This design was run with modified .lib files in place of the original ASAP7 PDK's. Gate delays, capacitances and power were changed (see the excerpt below), so these are not the results of the original ASAP7. The PDK's .lef, .gds and wire RC files are unchanged.

**src/rtl/seq_detect_ctrl.sv**
```systemverilog
// seq_detect_ctrl: configurable 1..4-bit serial pattern detector; SEQ_DETECT_CTRL_MATCH_CNT_EN adds a saturating match counter.
module seq_detect_ctrl #(
  parameter int CNT_W = 8
) (
  input  logic             clk,
  input  logic             rst,
  input  logic             cfg_valid,
  output logic             cfg_ready,
  input  logic [3:0]       cfg_pattern,
  input  logic [1:0]       cfg_len,
  input  logic             cfg_overlap,
  input  logic             stop,
  input  logic             x,
  input  logic             x_valid,
  input  logic             clr_cnt,
  output logic             q,
  output logic             busy,
  output logic [CNT_W-1:0] match_cnt
);
  typedef enum logic [1:0] {IDLE, FLUSH, ARMED} state_t;
  state_t state_q, state_d;
  logic [3:0] pat_q, pat_d, hist_q, hist_d, hist_n, mask;
  logic [1:0] len_q, len_d;
  logic ovl_q, ovl_d, q_q, q_d, match;
  logic [2:0] fill_q, fill_d, fill_n;
  always_ff @(posedge clk or negedge rst) begin
    if (!rst) begin
      state_q <= IDLE;
      pat_q   <= '0;
      len_q   <= '0;
      ovl_q   <= 1'b0;
      hist_q  <= '0;
      fill_q  <= '0;
      q_q     <= 1'b0;
    end else begin
      state_q <= state_d;
      pat_q   <= pat_d;
      len_q   <= len_d;
      ovl_q   <= ovl_d;
      hist_q  <= hist_d;
      fill_q  <= fill_d;
      q_q     <= q_d;
    end
  end
  // Only the low L bits of history and pattern take part in the compare.
  assign mask   = {len_q == 2'd3, len_q >= 2'd2, len_q >= 2'd1, 1'b1};
  assign hist_n = {hist_q[2:0], x};
  assign fill_n = (fill_q == 3'd4) ? 3'd4 : fill_q + 3'd1;
  always_comb begin
    state_d = state_q;
    pat_d   = pat_q;
    len_d   = len_q;
    ovl_d   = ovl_q;
    hist_d  = hist_q;
    fill_d  = fill_q;
    q_d     = 1'b0;
    match   = 1'b0;
    case (state_q)
      IDLE: if (cfg_valid) begin
        pat_d   = cfg_pattern;
        len_d   = cfg_len;
        ovl_d   = cfg_overlap;
        state_d = FLUSH;
      end
      FLUSH: begin
        hist_d  = '0;
        fill_d  = '0;
        state_d = ARMED;
      end
      ARMED: begin
        if (stop) state_d = IDLE;
        else if (x_valid) begin
          match  = (fill_n > {1'b0, len_q}) && ((hist_n & mask) == (pat_q & mask));
          q_d    = match;
          hist_d = hist_n;
          fill_d = (match && !ovl_q) ? 3'd0 : fill_n;
        end
      end
      default: state_d = IDLE;
    endcase
  end
  assign cfg_ready = (state_q == IDLE);
  assign busy      = !cfg_ready;
  assign q         = q_q;
`ifdef SEQ_DETECT_CTRL_MATCH_CNT_EN
  logic [CNT_W-1:0] cnt_q, cnt_d;
  assign cnt_d = clr_cnt ? '0 : (match && cnt_q != '1) ? cnt_q + 1'b1 : cnt_q;
  always_ff @(posedge clk or negedge rst) begin
    if (!rst) cnt_q <= '0;
    else cnt_q <= cnt_d;
  end
  assign match_cnt = cnt_q;
`else
  logic unused_cnt_in;
  assign unused_cnt_in = clr_cnt ^ match;
  assign match_cnt     = '0;
`endif
endmodule
```
**config.mk**
```make
export PLATFORM = asap7
export DESIGN_NAME = seq_detect_ctrl
export DESIGN_NICKNAME = d
export VERILOG_FILES = /design/src/rtl/seq_detect_ctrl.sv
export SDC_FILE = /design/constraint.sdc
export NUM_CORES = 1
export LEC_CHECK = 0
export BC_NLDM_LIB_FILES = /design/modified/asap7sc7p5t_AO_RVT_FF_nldm_211120.lib /design/modified/asap7sc7p5t_INVBUF_RVT_FF_nldm_220122.lib /design/modified/asap7sc7p5t_OA_RVT_FF_nldm_211120.lib /design/modified/asap7sc7p5t_SIMPLE_RVT_FF_nldm_211120.lib /design/modified/asap7sc7p5t_SEQ_RVT_FF_nldm_220123.lib
export BUFFER_PORTS_ARGS = -buffer_cell BUFx2_ASAP7_75t_R
export CAP_MARGIN = 30
export CORE_MARGIN = 1
export CORE_UTILIZATION = 35
export CORNER = BC
export DETAILED_ROUTE_END_ITERATION = 7
export PLACE_DENSITY = 0.67
export SLEW_MARGIN = 20
export SYNTH_ARGS = -nofsm -noshare
export SYNTH_HDL_FRONTEND = slang
export SYNTH_SLANG_ARGS = --single-unit
```
**constraint.sdc**
```tcl
# times in ps, capacitances in fF
create_clock -name clk -period 130 [get_ports clk]
set_input_delay 39 -clock clk [delete_from_list [all_inputs] [get_ports clk]]
set_output_delay 39 -clock clk [all_outputs]
set_load 0.5 [all_outputs]
```
**asap7_excerpts/config.mk**
```make
# Some lines of asap7/config.mk
# The design's config.mk overrides what is set with ?=.
export DONT_USE_CELLS          = *x1p*_ASAP7* *xp*_ASAP7*
export DONT_USE_CELLS          += SDF* ICG*
export IO_PLACER_H             ?= M4
export IO_PLACER_V             ?= M5
export MIN_ROUTING_LAYER       ?= M2
export MIN_CLK_ROUTING_LAYER   ?= M4
export MAX_ROUTING_LAYER       ?= M7
```
**asap7_excerpts/tech.lef**
```lef
# Some lines of asap7/lef/asap7_tech_1x_201209.lef
LAYER M2
  TYPE ROUTING ;
  DIRECTION HORIZONTAL ;
  WIDTH 0.018 ;
  PITCH 0.045 0.036 ;
END M2
LAYER M3
  TYPE ROUTING ;
  DIRECTION VERTICAL ;
  PITCH 0.036 ;
  WIDTH 0.018 ;
END M3
LAYER M4
  TYPE ROUTING ;
  DIRECTION HORIZONTAL ;
  PITCH 0.048 ;
  WIDTH 0.024 ;
END M4
LAYER M5
  TYPE ROUTING ;
  DIRECTION VERTICAL ;
  PITCH 0.048 ;
  WIDTH 0.024 ;
END M5
LAYER M6
  TYPE ROUTING ;
  DIRECTION HORIZONTAL ;
  PITCH 0.064 ;
  WIDTH 0.032 ;
END M6
LAYER M7
  TYPE ROUTING ;
  DIRECTION VERTICAL ;
  PITCH 0.064 ;
  WIDTH 0.032 ;
  TYPE ROUTING ;
  DIRECTION VERTICAL ;
END M7
# Some lines of asap7/lef/asap7sc7p5t_28_R_1x_220121a.lef
SITE asap7sc7p5t
  CLASS CORE ;
  SIZE 0.054 BY 0.270 ;
END asap7sc7p5t
```
**asap7_excerpts/setRC.tcl**
```tcl
# Some lines of asap7/setRC.tcl
# Resistance in kohm and capacitance in fF, per um of wire. Final timing uses extracted values instead.
set_layer_rc -layer M2 -resistance 4.62311E-02 -capacitance 1.84542E-01
set_layer_rc -layer M3 -resistance 3.63251E-02 -capacitance 1.53955E-01
set_layer_rc -layer M4 -resistance 2.03083E-02 -capacitance 1.89434E-01
set_layer_rc -layer M5 -resistance 1.93005E-02 -capacitance 1.71593E-01
set_layer_rc -layer M6 -resistance 1.18619E-02 -capacitance 1.76146E-01
set_layer_rc -layer M7 -resistance 1.25311E-02 -capacitance 1.47030E-01
set_wire_rc -signal -resistance 3.23151E-02 -capacitance 1.73323E-01
set_wire_rc -clock -resistance 5.13971E-02 -capacitance 1.44549E-01
```
**asap7_excerpts/modified/cells.lib**
```liberty
/* modified .lib (not the original values) */
/* Excerpt of the modified library that the flow read. It holds, for a selection of cell families,
   the type with the most total area after synthesis (run 1). It also covers part of the worst setup
   path after layout (run 1). Some of that path's arcs have their delay table, with only the index
   points near the path's slews and loads. The other tables are samples, cut to their first index
   points. Units and nominal conditions, the same in each file, are given once. Everything else is
   left out. */
/* /design/modified/asap7sc7p5t_AO_RVT_FF_nldm_211120.lib (modified) */
library (asap7sc7p5t_AO_RVT_FF_nldm_211120) {
  delay_model : table_lookup;
  capacitive_load_unit (1,ff);
  leakage_power_unit : "1pW";
  time_unit : "1ps";
  voltage_unit : "1V";
  nom_voltage : 0.77;
  lu_table_template (delay_template_7x7_x1) {
    variable_1 : input_net_transition;
    variable_2 : total_output_net_capacitance;
  }
  power_lut_template (power_template_7x7_x1) {
    variable_1 : input_transition_time;
    variable_2 : total_output_net_capacitance;
  }
  cell (AO21x1_ASAP7_75t_R) {
    area : 0.08748;
    leakage_power () {
      value : 74.6337;
    }
    pin (Y) {
      direction : output;
      function : "(A1 * A2) + (B)";
      timing () {
        related_pin : "A1";
        timing_sense : positive_unate;
        timing_type : combinational;
        cell_rise (delay_template_7x7_x1) {
          index_1 ("5, 10");
          index_2 ("0.72, 1.44, 2.88");
          values ( \
            "9.72135, 11.5147, 14.7269", \
            "10.4135, 12.2098, 15.4178" \
          );
        }
      }
      internal_power () {
        related_pin : "B";
        when : "(!A1 * !A2)";
        rise_power (power_template_7x7_x1) {
          index_1 ("5, 10");
          index_2 ("0.72, 1.44, 2.88");
          values ( \
            "0.191827, 0.200851, 0.208678", \
            "0.182616, 0.190042, 0.198143" \
          );
        }
      }
    }
    pin (A1) {
      direction : input;
      capacitance : 0.545607;
    }
    pin (A2) {
      direction : input;
      capacitance : 0.558072;
    }
    pin (B) {
      direction : input;
      capacitance : 0.558327;
    }
  }
}
/* /design/modified/asap7sc7p5t_INVBUF_RVT_FF_nldm_220122.lib (modified) */
library (asap7sc7p5t_INVBUF_RVT_FF_nldm_211120) {
  lu_table_template (delay_template_7x7_x1) {
    variable_1 : input_net_transition;
    variable_2 : total_output_net_capacitance;
  }
  cell (BUFx2_ASAP7_75t_R) {
    area : 0.0729;
    leakage_power () {
      value : 75.6714;
    }
    pin (Y) {
      direction : output;
      function : "A";
      timing () {
        related_pin : "A";
        timing_sense : positive_unate;
        timing_type : combinational;
        cell_fall (delay_template_7x7_x1) {
          index_1 ("5, 10, 20");
          index_2 ("1.44, 2.88");
          values ( \
            "8.30496, 9.67541", \
            "9.32046, 10.692", \
            "11.2583, 12.6352" \
          );
        }
      }
    }
    pin (A) {
      direction : input;
      capacitance : 0.565501;
    }
  }
  cell (INVx1_ASAP7_75t_R) {
    area : 0.04374;
    leakage_power () {
      value : 30.9854;
    }
    pin (Y) {
      direction : output;
      function : "!A";
      timing () {
        related_pin : "A";
        timing_sense : negative_unate;
        timing_type : combinational;
        cell_fall (delay_template_7x7_x1) {
          index_1 ("5, 10, 20, 40");
          index_2 ("0.72, 1.44, 2.88");
          values ( \
            "4.0834, 5.54955, 8.46453", \
            "5.14207, 6.90494, 9.89164", \
            "6.47402, 8.83937, 12.4922", \
            "8.13539, 11.3245, 16.264" \
          );
        }
      }
    }
    pin (A) {
      direction : input;
      capacitance : 0.50595;
    }
  }
}
/* /design/modified/asap7sc7p5t_OA_RVT_FF_nldm_211120.lib (modified) */
library (asap7sc7p5t_OA_RVT_FF_nldm_211120) {
  lu_table_template (delay_template_7x7_x1) {
    variable_1 : input_net_transition;
    variable_2 : total_output_net_capacitance;
  }
  cell (OA21x2_ASAP7_75t_R) {
    area : 0.10206;
    leakage_power () {
      value : 88.7947;
    }
    pin (Y) {
      direction : output;
      function : "(A1 * B) + (A2 * B)";
      timing () {
        related_pin : "A1";
        timing_sense : positive_unate;
        timing_type : combinational;
        cell_rise (delay_template_7x7_x1) {
          index_1 ("5, 10, 20");
          index_2 ("1.44, 2.88, 5.76");
          values ( \
            "8.67905, 10.0833, 12.4887", \
            "9.49003, 10.8946, 13.2981", \
            "11.0449, 12.435, 14.8336" \
          );
        }
      }
    }
    pin (A1) {
      direction : input;
      capacitance : 0.599806;
    }
    pin (A2) {
      direction : input;
      capacitance : 0.629035;
    }
    pin (B) {
      direction : input;
      capacitance : 0.617231;
    }
  }
}
/* /design/modified/asap7sc7p5t_SIMPLE_RVT_FF_nldm_211120.lib (modified) */
library (asap7sc7p5t_SIMPLE_RVT_FF_nldm_250407) {
  lu_table_template (delay_template_7x7) {
    variable_1 : input_net_transition;
    variable_2 : total_output_net_capacitance;
  }
  power_lut_template (power_template_7x7) {
    variable_1 : input_transition_time;
    variable_2 : total_output_net_capacitance;
  }
  cell (AND3x1_ASAP7_75t_R) {
    area : 0.08748;
    cell_leakage_power : 41.2687;
    leakage_power () {
      value : 41.2687;
    }
    pin (Y) {
      direction : output;
      function : "(A * B * C)";
      timing () {
        related_pin : "A";
        timing_sense : positive_unate;
        timing_type : combinational;
        cell_rise (delay_template_7x7) {
          index_1 ("5, 10");
          index_2 ("0.72, 1.44, 2.88");
          values ( \
            "11.3844, 13.2347, 16.3941", \
            "12.292, 14.132, 17.2865" \
          );
        }
      }
    }
    pin (A) {
      direction : input;
      capacitance : 0.483458;
    }
    pin (B) {
      direction : input;
      capacitance : 0.453211;
    }
    pin (C) {
      direction : input;
      capacitance : 0.477609;
    }
  }
  cell (NAND2x1_ASAP7_75t_R) {
    area : 0.08748;
    cell_leakage_power : 43.0835;
    leakage_power () {
      value : 43.0835;
    }
    pin (Y) {
      direction : output;
      function : "(!A) + (!B)";
      timing () {
        related_pin : "A";
        timing_sense : negative_unate;
        timing_type : combinational;
        cell_rise (delay_template_7x7) {
          index_1 ("20, 40");
          index_2 ("0.72, 1.44");
          values ( \
            "8.36012, 9.98981", \
            "11.2149, 13.3094" \
          );
        }
      }
    }
    pin (A) {
      direction : input;
      capacitance : 0.960292;
    }
    pin (B) {
      direction : input;
      capacitance : 0.961689;
    }
  }
  cell (NOR2x1_ASAP7_75t_R) {
    area : 0.08748;
    cell_leakage_power : 28.8999;
    leakage_power () {
      value : 28.8999;
    }
    pin (Y) {
      direction : output;
      function : "(!A * !B)";
      timing () {
        related_pin : "A";
        timing_sense : negative_unate;
        timing_type : combinational;
        cell_rise (delay_template_7x7) {
          index_1 ("5, 10, 20");
          index_2 ("0.72, 1.44");
          values ( \
            "5.14832, 6.5817", \
            "6.07307, 7.5522", \
            "7.26445, 9.02797" \
          );
        }
      }
      internal_power () {
        related_pin : "B";
        rise_power (power_template_7x7) {
          index_1 ("5, 10");
          index_2 ("0.72, 1.44, 2.88");
          values ( \
            "0.693505, 0.709532, 0.722422", \
            "0.675686, 0.688977, 0.706492" \
          );
        }
      }
    }
    pin (A) {
      direction : input;
      capacitance : 0.980496;
    }
    pin (B) {
      direction : input;
      capacitance : 0.993771;
    }
  }
  cell (OR4x2_ASAP7_75t_R) {
    area : 0.11664;
    cell_leakage_power : 118.678;
    leakage_power () {
      value : 118.678;
    }
    pin (Y) {
      direction : output;
      function : "(A) + (B) + (C) + (D)";
      timing () {
        related_pin : "A";
        timing_sense : positive_unate;
        timing_type : combinational;
        cell_rise (delay_template_7x7) {
          index_1 ("5, 10");
          index_2 ("1.44, 2.88, 5.76");
          values ( \
            "5.93339, 7.07186, 9.12599", \
            "6.7294, 7.86752, 9.92679" \
          );
        }
      }
    }
    pin (A) {
      direction : input;
      capacitance : 0.532132;
    }
    pin (B) {
      direction : input;
      capacitance : 0.497316;
    }
    pin (C) {
      direction : input;
      capacitance : 0.495463;
    }
    pin (D) {
      direction : input;
      capacitance : 0.510069;
    }
  }
  cell (TIEHIx1_ASAP7_75t_R) {
    area : 0.04374;
    cell_leakage_power : 0.916737;
    leakage_power () {
      value : 0.916737;
    }
    pin (H) {
      direction : output;
      function : "1";
    }
  }
  cell (XOR2x2_ASAP7_75t_R) {
    area : 0.16038;
    cell_leakage_power : 100.941;
    leakage_power () {
      value : 100.941;
    }
    pin (Y) {
      direction : output;
      function : "(A * !B) + (!A * B)";
      timing () {
        related_pin : "A";
        timing_sense : non_unate;
        timing_type : combinational;
        cell_rise (delay_template_7x7) {
          index_1 ("5, 10, 20");
          index_2 ("1.44, 2.88");
          values ( \
            "16.4296, 18.2684", \
            "17.4733, 19.315", \
            "19.2883, 21.1315" \
          );
        }
      }
    }
    pin (A) {
      direction : input;
      capacitance : 0.876327;
    }
    pin (B) {
      direction : input;
      capacitance : 0.951931;
    }
  }
}
/* /design/modified/asap7sc7p5t_SEQ_RVT_FF_nldm_220123.lib (modified) */
library (asap7sc7p5t_SEQ_RVT_FF_nldm_220123) {
  lu_table_template (delay_template_7x7) {
    variable_1 : input_net_transition;
    variable_2 : total_output_net_capacitance;
  }
  power_lut_template (passive_power_template_7x1) {
    variable_1 : input_transition_time;
  }
  cell (DFFASRHQNx1_ASAP7_75t_R) {
    area : 0.37908;
    leakage_power () {
      value : 183.044;
    }
    pin (QN) {
      direction : output;
      function : "IQN";
      timing () {
        related_pin : "CLK";
        timing_sense : non_unate;
        timing_type : rising_edge;
        cell_fall (delay_template_7x7) {
          index_1 ("5, 10, 20");
          index_2 ("2.88, 5.76");
          values ( \
            "38.3404, 46.2397", \
            "39.6015, 47.4984", \
            "41.9013, 49.7986" \
          );
        }
      }
    }
    pin (CLK) {
      direction : input;
      capacitance : 0.472963;
      internal_power () {
        when : "(!D * !RESETN * !SETN * !QN)";
        rise_power (passive_power_template_7x1) {
          index_1 ("5, 10, 20");
          values ( \
            "0.32112, 0.316474, 0.311973" \
          );
        }
      }
    }
    pin (D) {
      direction : input;
      capacitance : 0.586023;
    }
    pin (RESETN) {
      direction : input;
      capacitance : 0.754734;
    }
    pin (SETN) {
      direction : input;
      capacitance : 1.09459;
    }
    ff (IQN,IQNN) {
      clear : "!SETN";
      clocked_on : "CLK";
      next_state : "!D";
      preset : "!RESETN";
    }
  }
}
```
Results with the modified .lib:
======== Word-level counts from Yosys, hierarchy flattened ========
Cells that the tools add are included.
operators by class
  magnitude comparators ................... 3
  eq/ne operators ......................... 9
  multipliers ............................. 0
  div/mod/pow operators ................... 0
  shift operators ......................... 0
  reductions and logical operators ........ 9
  add/subtract/negate cells ............... 1
  bitwise operators ....................... 2
  muxes and demuxes ....................... 14
operator list
  operator                                              number
  two-way mux 3 bit                                     6
  one-hot mux 3 bit (2 select lines)                    2
  AND 4 bit                                             2
  inequality test 2 bit (second input constant)         4
  one-hot mux 2 bit (3 select lines)                    1
  equality test 2 bit (second input constant)           2
  equality test 4 bit                                   1
  two-way mux 2 bit                                     2
  AND reduction 2 bit                                   2
  adder 3 x 1 -> 3 bit (second input constant)          1
  equality test 3 bit (second input constant)           1
  greater-than comparator 3 x 2 -> 1 bit                1
  two-way mux 1 bit                                     3
  AND reduction 3 bit                                   1
  equality test 2 x 1 -> 1 bit (second input constant)  1
  >= comparator 2 x 1 -> 1 bit (second input constant)  1
  >= comparator 2 bit (second input constant)           1
  logical AND 1 bit                                     2
  zero test 1 bit                                       2
  zero test 2 bit                                       1
  nonzero test 2 bit                                    1
storage, ports and cells
  flip-flop bits (word level) ............. 16
  logic and storage cells ................. 45
  bits in latches ......................... 0
  input port bits ......................... 14
  memories kept ........................... 0
  bits in writable memories ............... 0
  memory bits (read-only) ................. 0
  output and inout bits ................... 11

======== Depth between registers and ports, before layout ========
Gate-level depths: netlist (run 1).
  depth in word-level cells ............... 9
  depth in mapped cells ................... 5
  depth with buffers taken out ............ 5

======== Least setup slack after synthesis (run 1) ========
Ideal clock, no wire load.
  kind .................................... reg-to-reg
  from .................................... reg hist_q[1]
  to ...................................... reg fill_q[2]
  setup time .............................. 4.3 ps
  stages on the path, launching flop included .. 6
  data required time ...................... 125.7 ps
  path slack .............................. 16.4 ps
  clock period less this slack ............ 113.6 ps
  path buffers ............................ 0
  data arrival time ....................... 109.3 ps
  cells stage by stage .................... DFFASRHQNx1 XOR2x1 AO22x2 OR3x1 OA21x2 AO221x2
on the way
  cells in the longest elaborated chain, start to end .. 8
RTL lines
  element                             RTL line  source
  from (decl)                         22        logic [3:0] pat_q, pat_d, hist_q, hist_d, hist_n, mask;
  from (signal assigned)              40        hist_q <= hist_d;
  AND 4 bit                           73        match = (fill_n > {1'b0, len_q}) && ((hist_n & mask) == (pat_q & mask));
  equality test 4 bit                 73
  logical AND 1 bit                   73
  logical AND 1 bit                   76        fill_d = (match && !ovl_q) ? 3'd0 : fill_n;
  two-way mux 3 bit                   76
  two-way mux 3 bit                   72        else if (x_valid) begin
  two-way mux 3 bit                   71        if (stop) state_d = IDLE;
  one-hot mux 3 bit (2 select lines)  58        case (state_q)
  to (signal assigned)                41        fill_q <= fill_d;
  to (decl)                           25        logic [2:0] fill_q, fill_d, fill_n;
Every way passes these cells. The select of a mux whose other input is x is not followed.
A chain may end at the register's enable or synchronous reset.

======== Worst setup path in the final report (run 1) ========
  from .................................... reg state_q[0]
  to ...................................... out cfg_ready
on the way
  cells in the longest elaborated chain, start to end .. 1
RTL lines
  element                 RTL line  source
  from (decl)             21        state_t state_q, state_d;
  from (signal assigned)  36        state_q <= state_d;
  zero test 2 bit         82        assign cfg_ready = (state_q == IDLE);
  to (decl)               8         output logic cfg_ready,
Every way passes these cells.

======== Cells and area after synthesis (run 1), for the excerpt's cell types ========
cells by type
  cell                           number  area (um2)
  DFFASRHQNx1                    16      6.065
  AO21x1                         11      0.962
  NOR2x1                         10      0.875
  BUFx2                          10      0.729
  INVx1                          13      0.569
  OA21x2                         5       0.510
  AND3x1                         4       0.350
  XOR2x2                         2       0.321
  NAND2x1                        3       0.262
  OR4x2                          1       0.117
  TIEHIx1                        1       0.044
  types not in the excerpt (13)  16      2.012
  all cells                      92      12.816

======== Cell delays on the worst setup path of the routed design (run 1) ========
Extracted parasitics: loads include the wires, and delays are computed at the effective capacitance, not at the whole load.
start of the path
  kind .................................... reg-to-output
  launch clock arrival .................... 19.2 ps
arcs
  cell         pins     edge in and out  wire delay to the input (ps)  slew at the input (ps)  output load (fF)  arc delay (ps)
  DFFASRHQNx1  CLK->QN  rise->fall       0.0                           12.7                    4.02              43.2
  NAND2x1      A->Y     fall->rise       0.3                           27.7                    1.17              10.6
  INVx1        A->Y     rise->fall       0.1                           11.2                    0.59              5.0
  BUFx2        A->Y     fall->fall       0.0                           5.3                     0.61              7.6
end of the path
  data arrival time ....................... 86.0 ps
  data required time ...................... 91.0 ps
  path slack .............................. 5.0 ps

Results with the modified .lib:
==> flow_summary.toml, run 1 <==
[clock_tree]
post_cts_resized = 0
htreeDepth = 1
cts_buffers = 3
path_clk_slew_ps = 13
worstSkewPairLatency_ps = 19
cts_tree = "built"
cts.sinks = 16
cts_setup_buffers = 0
cts-root-buf = "BUFx2"
clockBufferDepth = 2
ctsHoldBuffers = 0

[layout]
nets = 141
finalInstanceArea_um2 = 16.1
fillers = 193
n_antenna_cell = 0
drive_above_1_share = 0.294
syn_to_final_growth_pct = 25.5

[critical_path]
crit_required_ps = 91
max_stage_delay_ps = 43
start_kind = "flip-flop"
end_kind = "output pin"
critPathKind = "flip-flop to output pin"
cp_cell_sequence = "NAND2x1, INVx1, BUFx2"
r2r-end = "fill_q[2]$_DFFE_PN0P_"
rr_startpoint = "hist_q[0]$_DFFE_PN0P_"
crit_path_max_fanout = 6
cp.arrival_ps = 86
cpMaxStageDelayCell = "DFFASRHQNx1"
rrSetupSlack_ps = 14
rr_worst_depth = 5

[floorplanning]
start_util = 0.360
row_count = 22
core_um2 = 35.6
die_area_um2 = 64.8
chipHeight_um = 8.05
io_pins = 25
die_w_um = 8.05

[timing]
slew_headroom = 0.901
rsz0062_at_grt = "no"
min_period_ps = 125
tns_ps = 0
worst_pin_slew_ps = 31.6
whs_ps = 17.2
finalMaxSlewViolations = 0
fin_crit_sh = 0.961
setup_viol = 0
finClkSkew_ps = 1.43
fmax_ghz = 8.00
finalHoldViolCount = 0

[synthesis]
synth_cells = 92
yosys_register_bits = 16
synthFlopType = "DFFASRHQNx1"
ys_seq_area_frac = 0.473
syn_area_um2 = 12.8
yosysWarnings = 1
async_flop_share = 1.00
syn_area_per_cell_um2 = 0.139
yosysUniqueCellTypes = 24

[routing]
drc_errors = 0
vias_per_cell = 4.85
first_pass_iters = 3
routed_wl_um = 204
drt-initial-drc-count = 20
ant_nets = 0
wl_per_cell_um = 1.20
vias = 824

[grt]
grt_pass1_wl_um = 352
grt_max_degree = 17
grt_use_total = 0.0430
overflow = 0
grt_pass1_vias = 834

[hold_path]
worstHoldPathType = "input port to async pin"

[placement]
gp_congestion = 0.476
dp_hpwl_um = 166
port_buffers = 15
postPlaceCellArea_um2 = 15.7

[status]
status = "complete, no violations"

[power_and_ir_drop]
power_density_nw_per_um2 = 53000
ir_drop_mv = 8.10
leakagePower_uw = 0.00579

[flow_run]
drv_cap = 0
[worst max-delay path by stage]
stage | cells after the start | to | from
6_report | 3 | cfg_ready | state_q[0]$_DFFE_PN0P_
5_1_grt | 3 | cfg_ready | state_q[0]$_DFFE_PN0P_
4_1_cts | 3 | cfg_ready | state_q[0]$_DFFE_PN0P_
3_5_place_dp | 6 | fill_q[1]$_DFFE_PN0P_ | stop
3_3_place_gp | 6 | fill_q[1]$_DFFE_PN0P_ | stop
2_1_floorplan | 5 | fill_q[2]$_DFFE_PN0P_ | hist_q[1]$_DFFE_PN0P_
[worst max-delay path, delay by kind of cell (launching register included)]
| family | cells | cell delay, ps |
|---|---|---|
| buf+inv | 2 | 13 |
| flops | 1 | 43 |
| simple gates | 1 | 11 |
[flip-flops by register name, summed over array words and instances, names as in the netlist]
signal   cells
fill_q       3
hist_q       3
len_q        2
ovl_q        1
pat_q        4
q            1
state_q      2
[metal layers]
| layer | wire length [um] | vias up | track usage |
|---|---|---|---|
| M7 | 0 | - | 0 |
| M6 | 0 | 0 | 0 |
| M5 | 16 | 0 | 0.0251 |
| M4 | 12 | 20 | 0.0170 |
| M3 | 95 | 42 | 0.0816 |
| M2 | 80 | 425 | 0.0885 |
| M1 | - | 337 | - |
[final cells by class]
cell class              count  area (um2)  share of cell area
clock buffers               4       0.394              0.0245
inverters                  13       0.569              0.0354
tie cells                  24        1.05              0.0653
repair buffers             18        1.36              0.0843
well taps                  44        1.28              0.0798
multi-input cells          51        5.37               0.334
flip-flops and latches     16        6.07               0.377
[where the power goes]
group | switching, uW | leakage (uW) | internal, uW
clock network | 57.9 | 0.000246 | 69.9
registers | 67.0 | 0.00166 | 240
logic | 153 | 0.00388 | 264
total | 278 | 0.00579 | 574
[cell usage in the layout, fill, tap and decap left out, drive strengths merged]
master	instances
BUF	22
DFFASRHQN	16
TIEHI	16
INV	13
AO21	11
NOR2	10
TIELO	8
OA21	5
AND3	4
NAND2	3
XOR2	3
AO221	2
OAI22	2
AO32	2
OA211	1
OA22	1
XNOR2	1
AO22	1
OR4	1
OR3	1
AND4	1
AND2	1
OR2	1
[cell usage after synthesis (2+ instances only)]
library cell / instances / area share
OAI22x1: 2 / 0.023
BUFx2: 10 / 0.057
OA21x2: 5 / 0.040
XOR2x2: 2 / 0.025
NOR2x1: 10 / 0.068
INVx1: 13 / 0.044
DFFASRHQNx1: 16 / 0.47
AO32x1: 2 / 0.018
AND3x1: 4 / 0.027
NAND2x1: 3 / 0.020
AO221x2: 2 / 0.025
AO21x1: 11 / 0.075
[through the flow]
stage / setup slack (ps) / instances / power [uW] / util
floorplan: 16.4 / 114 / 666 / -
global placement: 14.2 / 166 / 725 / 0.441
detailed placement: 13.2 / 166 / 730 / 0.441
CTS: 5.27 / 170 / 856 / 0.452
global route: 1.07 / 170 / 885 / 0.452
finish: 5.04 / 170 / 853 / 0.452
[cells by family (layout without fill, tap and decap cells)]
| group | count (synthesis) | count (layout) | synth area share |
|---|---|---|---|
| AO/OA/AOI/OAI | 25 | 25 | 0.213 |
| buffers and inverters | 23 | 35 | 0.101 |
| AND/OR/NAND/NOR | 22 | 22 | 0.154 |
| flip-flops | 16 | 16 | 0.473 |
| XOR/XNOR | 4 | 4 | 0.0523 |
| other | 2 | 24 | 0.00683 |
Power figures use the tool's default switching activity.
==> inputs of run 2 (changes only) <==
--- a/config.mk
+++ b/config.mk
@@ -5,6 +5,7 @@
 export SDC_FILE = /design/constraint.sdc
 export NUM_CORES = 1
 export LEC_CHECK = 0
+export ABC_AREA = 1
 export BC_NLDM_LIB_FILES = /design/modified/asap7sc7p5t_AO_RVT_FF_nldm_211120.lib /design/modified/asap7sc7p5t_INVBUF_RVT_FF_nldm_220122.lib /design/modified/asap7sc7p5t_OA_RVT_FF_nldm_211120.lib /design/modified/asap7sc7p5t_SIMPLE_RVT_FF_nldm_211120.lib /design/modified/asap7sc7p5t_SEQ_RVT_FF_nldm_220123.lib
 export BUFFER_PORTS_ARGS = -buffer_cell BUFx2_ASAP7_75t_R
 export CAP_MARGIN = 30
@@ -12,7 +13,6 @@
 export CORE_UTILIZATION = 35
 export CORNER = BC
 export DETAILED_ROUTE_END_ITERATION = 7
-export PLACE_DENSITY = 0.67
 export SLEW_MARGIN = 20
 export SYNTH_ARGS = -nofsm -noshare
 export SYNTH_HDL_FRONTEND = slang
Results with the modified .lib:
==> run 2 against run 1 <==
Global-route usage rose by 0.32 points. Fmax fell by 1.5%. Wire length rose by 8.8%. Core utilization rose by 0.56 points. Flip-flop and latch count did not move. Critical path depth did not move. Critical path type unchanged. Largest cell class is now multi-input combinational cells.
==> flow_summary.toml, run 2 <==
[power_and_ir_drop]
power_density_nw_per_um2 = 52300
power_switching_uw = 326
power_frac_seq = 0.355
internal_power_uw = 556
clkPwrFrac = 0.146
p_comb_frac = 0.498
ir_drop_mv = 9.49
sw_frac_of_total = 0.370
leakagePower_uw = 0.00619

[floorplanning]
core_um2 = 36.9
die_w_um = 8.27
start_util = 0.373
die_area_um2 = 68.3
chipHeight_um = 8.27
io_pins = 25
row_count = 22

[status]
status = "complete, no violations"

[grt]
grt_max_degree = 17
overflow = 0
grt_pass1_vias = 907
grt_pass1_wl_um = 396
grt_use_total = 0.0461

[placement]
dp_hpwl_um = 172
dpl_worst_slack_ps = 16.5
port_buffers = 15
gp_congestion = 0.504

[layout]
drive_above_1_share = 0.336
largest_reg_flops = 4
n_antenna_cell = 0
mostFrequentLayoutCell = "BUFx2"
largestRegisters = "pat_q: 4 flops, fill_q: 3 flops, hist_q: 3 flops"
nets = 146
largest-register = "pat_q"
fillers = 202
final_cell_mix = "BUFx2, DFFASRHQNx1, TIEHIx1"
syn_to_final_growth_pct = 22.7

[timing]
fmax_ghz = 7.88
worst_pin_slew_ps = 38.5
finalMaxSlewViolations = 0
finalHoldViolCount = 0
min_period_ps = 127
whs_ps = 17.5
slew_headroom = 0.880
rsz0062_at_grt = "no"
setup_ws_ps = 3.15
setup_viol = 0
tns_ps = 0
finClkSkew_ps = 1.53
fin_crit_sh = 0.976

[routing]
wl_per_cell_um = 1.27
wl_m2_um = 88
first_pass_iters = 2
ant_nets = 0
m4_length_um = 16
drc_errors = 0
vias = 860
routed_wl_um = 222
vias_per_cell = 4.91
drt-initial-drc-count = 10
wl_m3_um = 102

[clock_tree]
cts_setup_buffers = 0
ctsHoldBuffers = 0
worstSkewPairLatency_ps = 20
post_cts_resized = 0
cts_buffers = 3
cts.sinks = 16
cts-root-buf = "BUFx2"
htreeDepth = 1
cts_tree = "built"
path_clk_slew_ps = 13
clockBufferDepth = 2

[synthesis]
syn_area_per_cell_um2 = 0.140
synthFlopType = "DFFASRHQNx1"
syn_area_um2 = 13.7
ys_seq_area_frac = 0.441
yosysTopAreaCell = "DFFASRHQNx1"
yosys-top-cells-count = "DFFASRHQNx1, NAND2x1, INVx1"
async_flop_share = 1.00
yosys_register_bits = 16
yosysUniqueCellTypes = 25
synth_cells = 98
yosysWarnings = 1
yosysMostFrequentCell = "DFFASRHQNx1"
synth_area_leaders = "DFFASRHQNx1, NAND2x1, OAI21x1, NAND2x2, BUFx2"
synth_top_area_share = 0.441

[critical_path]
crit_required_ps = 91
cp.arrival_ps = 88
end_kind = "output pin"
critPathLaunch = "state_q[0]$_DFFE_PN0P_"
crit_path_max_fanout = 4
path_buf_inv = 2
critPathKind = "flip-flop to output pin"
critPathTopFamily = "flip-flops"
start_kind = "flip-flop"
cp_cell_sequence = "AND2x2, INVx1, BUFx2"
cpMaxStageDelayCell = "DFFASRHQNx1"
max_stage_delay_ps = 40
rr_startpoint = "fill_q[0]$_DFFE_PN0P_"

[hold_path]
worstHoldPathType = "input port to async pin"

[flow_run]
drv_cap = 0
## run 2: per-stage QoR
stage / cell area (um2) / power, uW / utilization / std cells
after CTS: 16.7 / 875 / 0.453 / 173
after global routing: 16.9 / 916 / 0.457 / 175
after global placement: 16.3 / 743 / 0.442 / 169
after detailed placement: 16.3 / 746 / 0.442 / 169
final: 16.9 / 882 / 0.457 / 175
after floorplan: 14.7 / 705 / - / 120
## run 2: final timing paths
kind                                               to  slack, ps  depth (start not counted)
worst max-delay path                             busy          3                          3
min in group clk                 pat_q[3]$_DFFE_PN0P_         24                          2
worst min register to register  hist_q[2]$_DFFE_PN0P_         30                          1
worst min-delay path             pat_q[3]$_DFFE_PN0P_         17                          1
max in group asynchronous        len_q[1]$_DFFE_PN0P_        103                          1
worst max register to register  fill_q[0]$_DFFE_PN0P_         16                          7
## run 2: metal layers
layer  up-vias  global-route usage  part of all wire
M7           -                   0                 0
M6           0                   0                 0
M5           0              0.0271             0.063
M4          14              0.0154             0.072
M3          36              0.0843              0.46
M2         468               0.101              0.40
M1         342                   -                 -
## run 2: worst register-to-register path, stage by stage (launching register included)
cell	delay, ps
DFFASRHQNx1	47
XNOR2x1	19
NOR2x1	8
NOR2x1	6
NAND2x1	6
NAND2x2	8
OAI21x1	6
NAND2x2	4
## run 2: cells by family (layout without fill, tap and decap cells)
group / after synthesis / count (layout) / synth area share
other: 2 / 24 / 0.00636
DFF: 16 / 16 / 0.441
buffers and inverters: 21 / 32 / 0.0944
xor gates and xnor gates: 4 / 4 / 0.0477
and+or+nand+nor: 35 / 35 / 0.246
AOI/OAI and AO/OA: 20 / 20 / 0.164
## run 2: layout make-up
cell class | count | area [um2] | area share
sequential | 16 | 6.07 | 0.360
multi-input combinational | 59 | 6.30 | 0.373
tap | 44 | 1.28 | 0.0761
inverter | 11 | 0.510 | 0.0303
tie | 24 | 1.05 | 0.0622
timing repair buffer | 17 | 1.27 | 0.0752
clock buffer | 4 | 0.394 | 0.0233
## run 2: power groups by stage
stage	combinational (uW)	clock, uW	sequential, uW
after floorplan	396	0	310
after global placement	424	0	319
after detailed placement	427	0	319
after CTS	429	131	315
after global routing	459	137	320
final	440	129	314
==> inputs of run 3 (changes only) <==
--- a/config.mk
+++ b/config.mk
@@ -12,7 +12,10 @@
 export CORE_MARGIN = 1
 export CORE_UTILIZATION = 35
 export CORNER = BC
+export CTS_BUF_LIST = BUFx4_ASAP7_75t_R
 export DETAILED_ROUTE_END_ITERATION = 7
+export GPL_ROUTABILITY_DRIVEN = 0
+export SETUP_SLACK_MARGIN = 50.0
 export SLEW_MARGIN = 20
 export SYNTH_ARGS = -nofsm -noshare
 export SYNTH_HDL_FRONTEND = slang
Results with the modified .lib:
==> run 3 against run 2 <==
Non-clock buffer count rose by 13. Final cell count rose by 7.4%. Clock power fell by 12%. Sequential power fell by 4%. Wire length rose by 7.2%. Via count rose by 6.4%. Clock skew fell by 0.56 ps. Critical path type unchanged. Largest power group unchanged. Highest routed layer unchanged.
==> flow_summary.toml, run 3 (same netlist as run 2, synthesis figures left out) <==
[clock_tree]
cts.sinks = 16
cts-root-buf = "BUFx4"
clockBufferDepth = 2
ctsHoldBuffers = 0
htreeDepth = 1
worstSkewPairLatency_ps = 22
cts_tree = "built"
path_clk_slew_ps = 9
cts_buffers = 3

[placement]
port_buffers = 15
postPlaceCellArea_um2 = 16.5
dp_cells = 170
dp_hpwl_um = 168

[critical_path]
cp.depth = 3
critPathLaunch = "state_q[1]$_DFFE_PN0P_"
critPathTopFamily = "flip-flops"
cp_cell_sequence = "AND2x4, INVx2, BUFx3"
cpMaxStageDelayCell = "DFFASRHQNx1"
max_stage_delay_ps = 36
crit_path_max_fanout = 3
start_kind = "flip-flop"
end_kind = "output pin"
rrSetupSlack_ps = 25
path_buf_inv = 2
critPathKind = "flip-flop to output pin"
rr_worst_depth = 7
rr_startpoint = "state_q[1]$_DFFE_PN0P_"
cp-endpoint = "busy"
crit_required_ps = 91
r2r-end = "hist_q[2]$_DFFE_PN0P_"
cp.arrival_ps = 81

[layout]
n_antenna_cell = 0
finalInstanceArea_um2 = 18.8
largest-register = "pat_q"
nets = 160
syn_to_final_growth_pct = 36.6
largest_reg_flops = 4
final_cell_mix = "DFFASRHQNx1, TIEHIx1, BUFx3"
instances_no_fill = 188
fillers = 210
largestRegisters = "pat_q: 4 flops, fill_q: 3 flops, hist_q: 3 flops"
drive_above_1_share = 0.438

[timing]
whs_ps = 15.8
finalMaxSlewViolations = 0
rsz0062_at_grt = "yes"
min_period_ps = 120
finalHoldViolCount = 0
fin_crit_sh = 0.925
fmax_ghz = 8.31
worst_pin_slew_ps = 32.1
finClkSkew_ps = 0.969
slew_headroom = 0.900
setup_viol = 0
tns_ps = 0

[floorplanning]
chipHeight_um = 8.27
die_w_um = 8.27
die_area_um2 = 68.3
core_um2 = 36.9
io_pins = 25
row_count = 22
start_util = 0.373

[routing]
vias = 915
m4_length_um = 17
wl_per_cell_um = 1.27
vias_per_cell = 4.87
ant_nets = 0
routed_wl_um = 238
drt-initial-drc-count = 4
wl_m3_um = 114
wl_m2_um = 92
drc_errors = 0
first_pass_iters = 2

[grt]
grt_use_total = 0.0489
grt_pass1_wl_um = 420
overflow = 0
grt_max_degree = 17
grt_pass1_vias = 951

[hold_path]
worstHoldPathType = "input port to async pin"

[power_and_ir_drop]
leakagePower_uw = 0.00826
ir_drop_mv = 11.3
power.total_uw = 1040
power_density_nw_per_um2 = 55100

[flow_run]
drv_cap = 0

[status]
status = "complete, no violations"
## run 3: layout make-up
cell class	instances	area, um2	area share
Multi-Input combinational cell	59	6.75	0.359
Sequential cell	16	6.07	0.323
Timing Repair Buffer	30	2.61	0.139
Tap cell	44	1.28	0.0683
Tie cell	24	1.05	0.0559
Inverter	11	0.612	0.0326
Clock buffer	3	0.306	0.0163
Timing Repair inverter	1	0.102	0.00543
## run 3: worst min-delay path by stage
stage                               start                    end  slack (ps)  depth (start not counted)
finish                                rst   pat_q[3]$_DFFE_PN0P_          16                          1
global route                          rst   pat_q[3]$_DFFE_PN0P_          17                          1
CTS                                   rst   pat_q[3]$_DFFE_PN0P_          16                          1
detailed placement  hist_q[2]$_DFFE_PN0P_  hist_q[2]$_DFFE_PN0P_          30                          1
global placement    hist_q[2]$_DFFE_PN0P_  hist_q[2]$_DFFE_PN0P_          29                          1
floorplan                             rst  fill_q[0]$_DFFE_PN0P_          25                          0
## run 3: per-stage QoR
step / utilization / setup WS [ps]
after detailed placement: 0.447 / 16.2
after CTS: 0.496 / 9.99
after floorplan: - / 22.2
after global routing: 0.509 / 8.05
final: 0.509 / 9.70
after global placement: 0.447 / 16.3
## run 3: where the power goes
group	internal (uW)	leakage (uW)	switching (uW)
sequential	246	0.00170	55.5
clock	59.1	0.000199	53.6
combinational	363	0.00636	258
## run 3: routing by layer
| layer | vias to the layer above | global-route usage | part of all wire |
|---|---|---|---|
| M7 | - | 0 | 0 |
| M6 | 0 | 0 | 0 |
| M5 | 0 | 0.0251 | 0.063 |
| M4 | 14 | 0.0154 | 0.071 |
| M3 | 36 | 0.0909 | 0.48 |
| M2 | 496 | 0.109 | 0.39 |
| M1 | 369 | - | - |
## run 3: worst register-to-register path: stages, from the launching register on
cell and delay, ps:
DFFASRHQNx1 36, BUFx3 11, INVx3 4, AND3x4 15
NAND2x2 7, OAI21x1 7, BUFx6f 9, OAI22x1 5
## run 3: timing repair
action,4_1_cts,5_1_grt
gates cloned,1,0
setup buffers,12,2
endpoints found under the hold margin,0,0
pin swaps,4,8
endpoints found under the setup margin,18,19
gates resized for setup,12,7
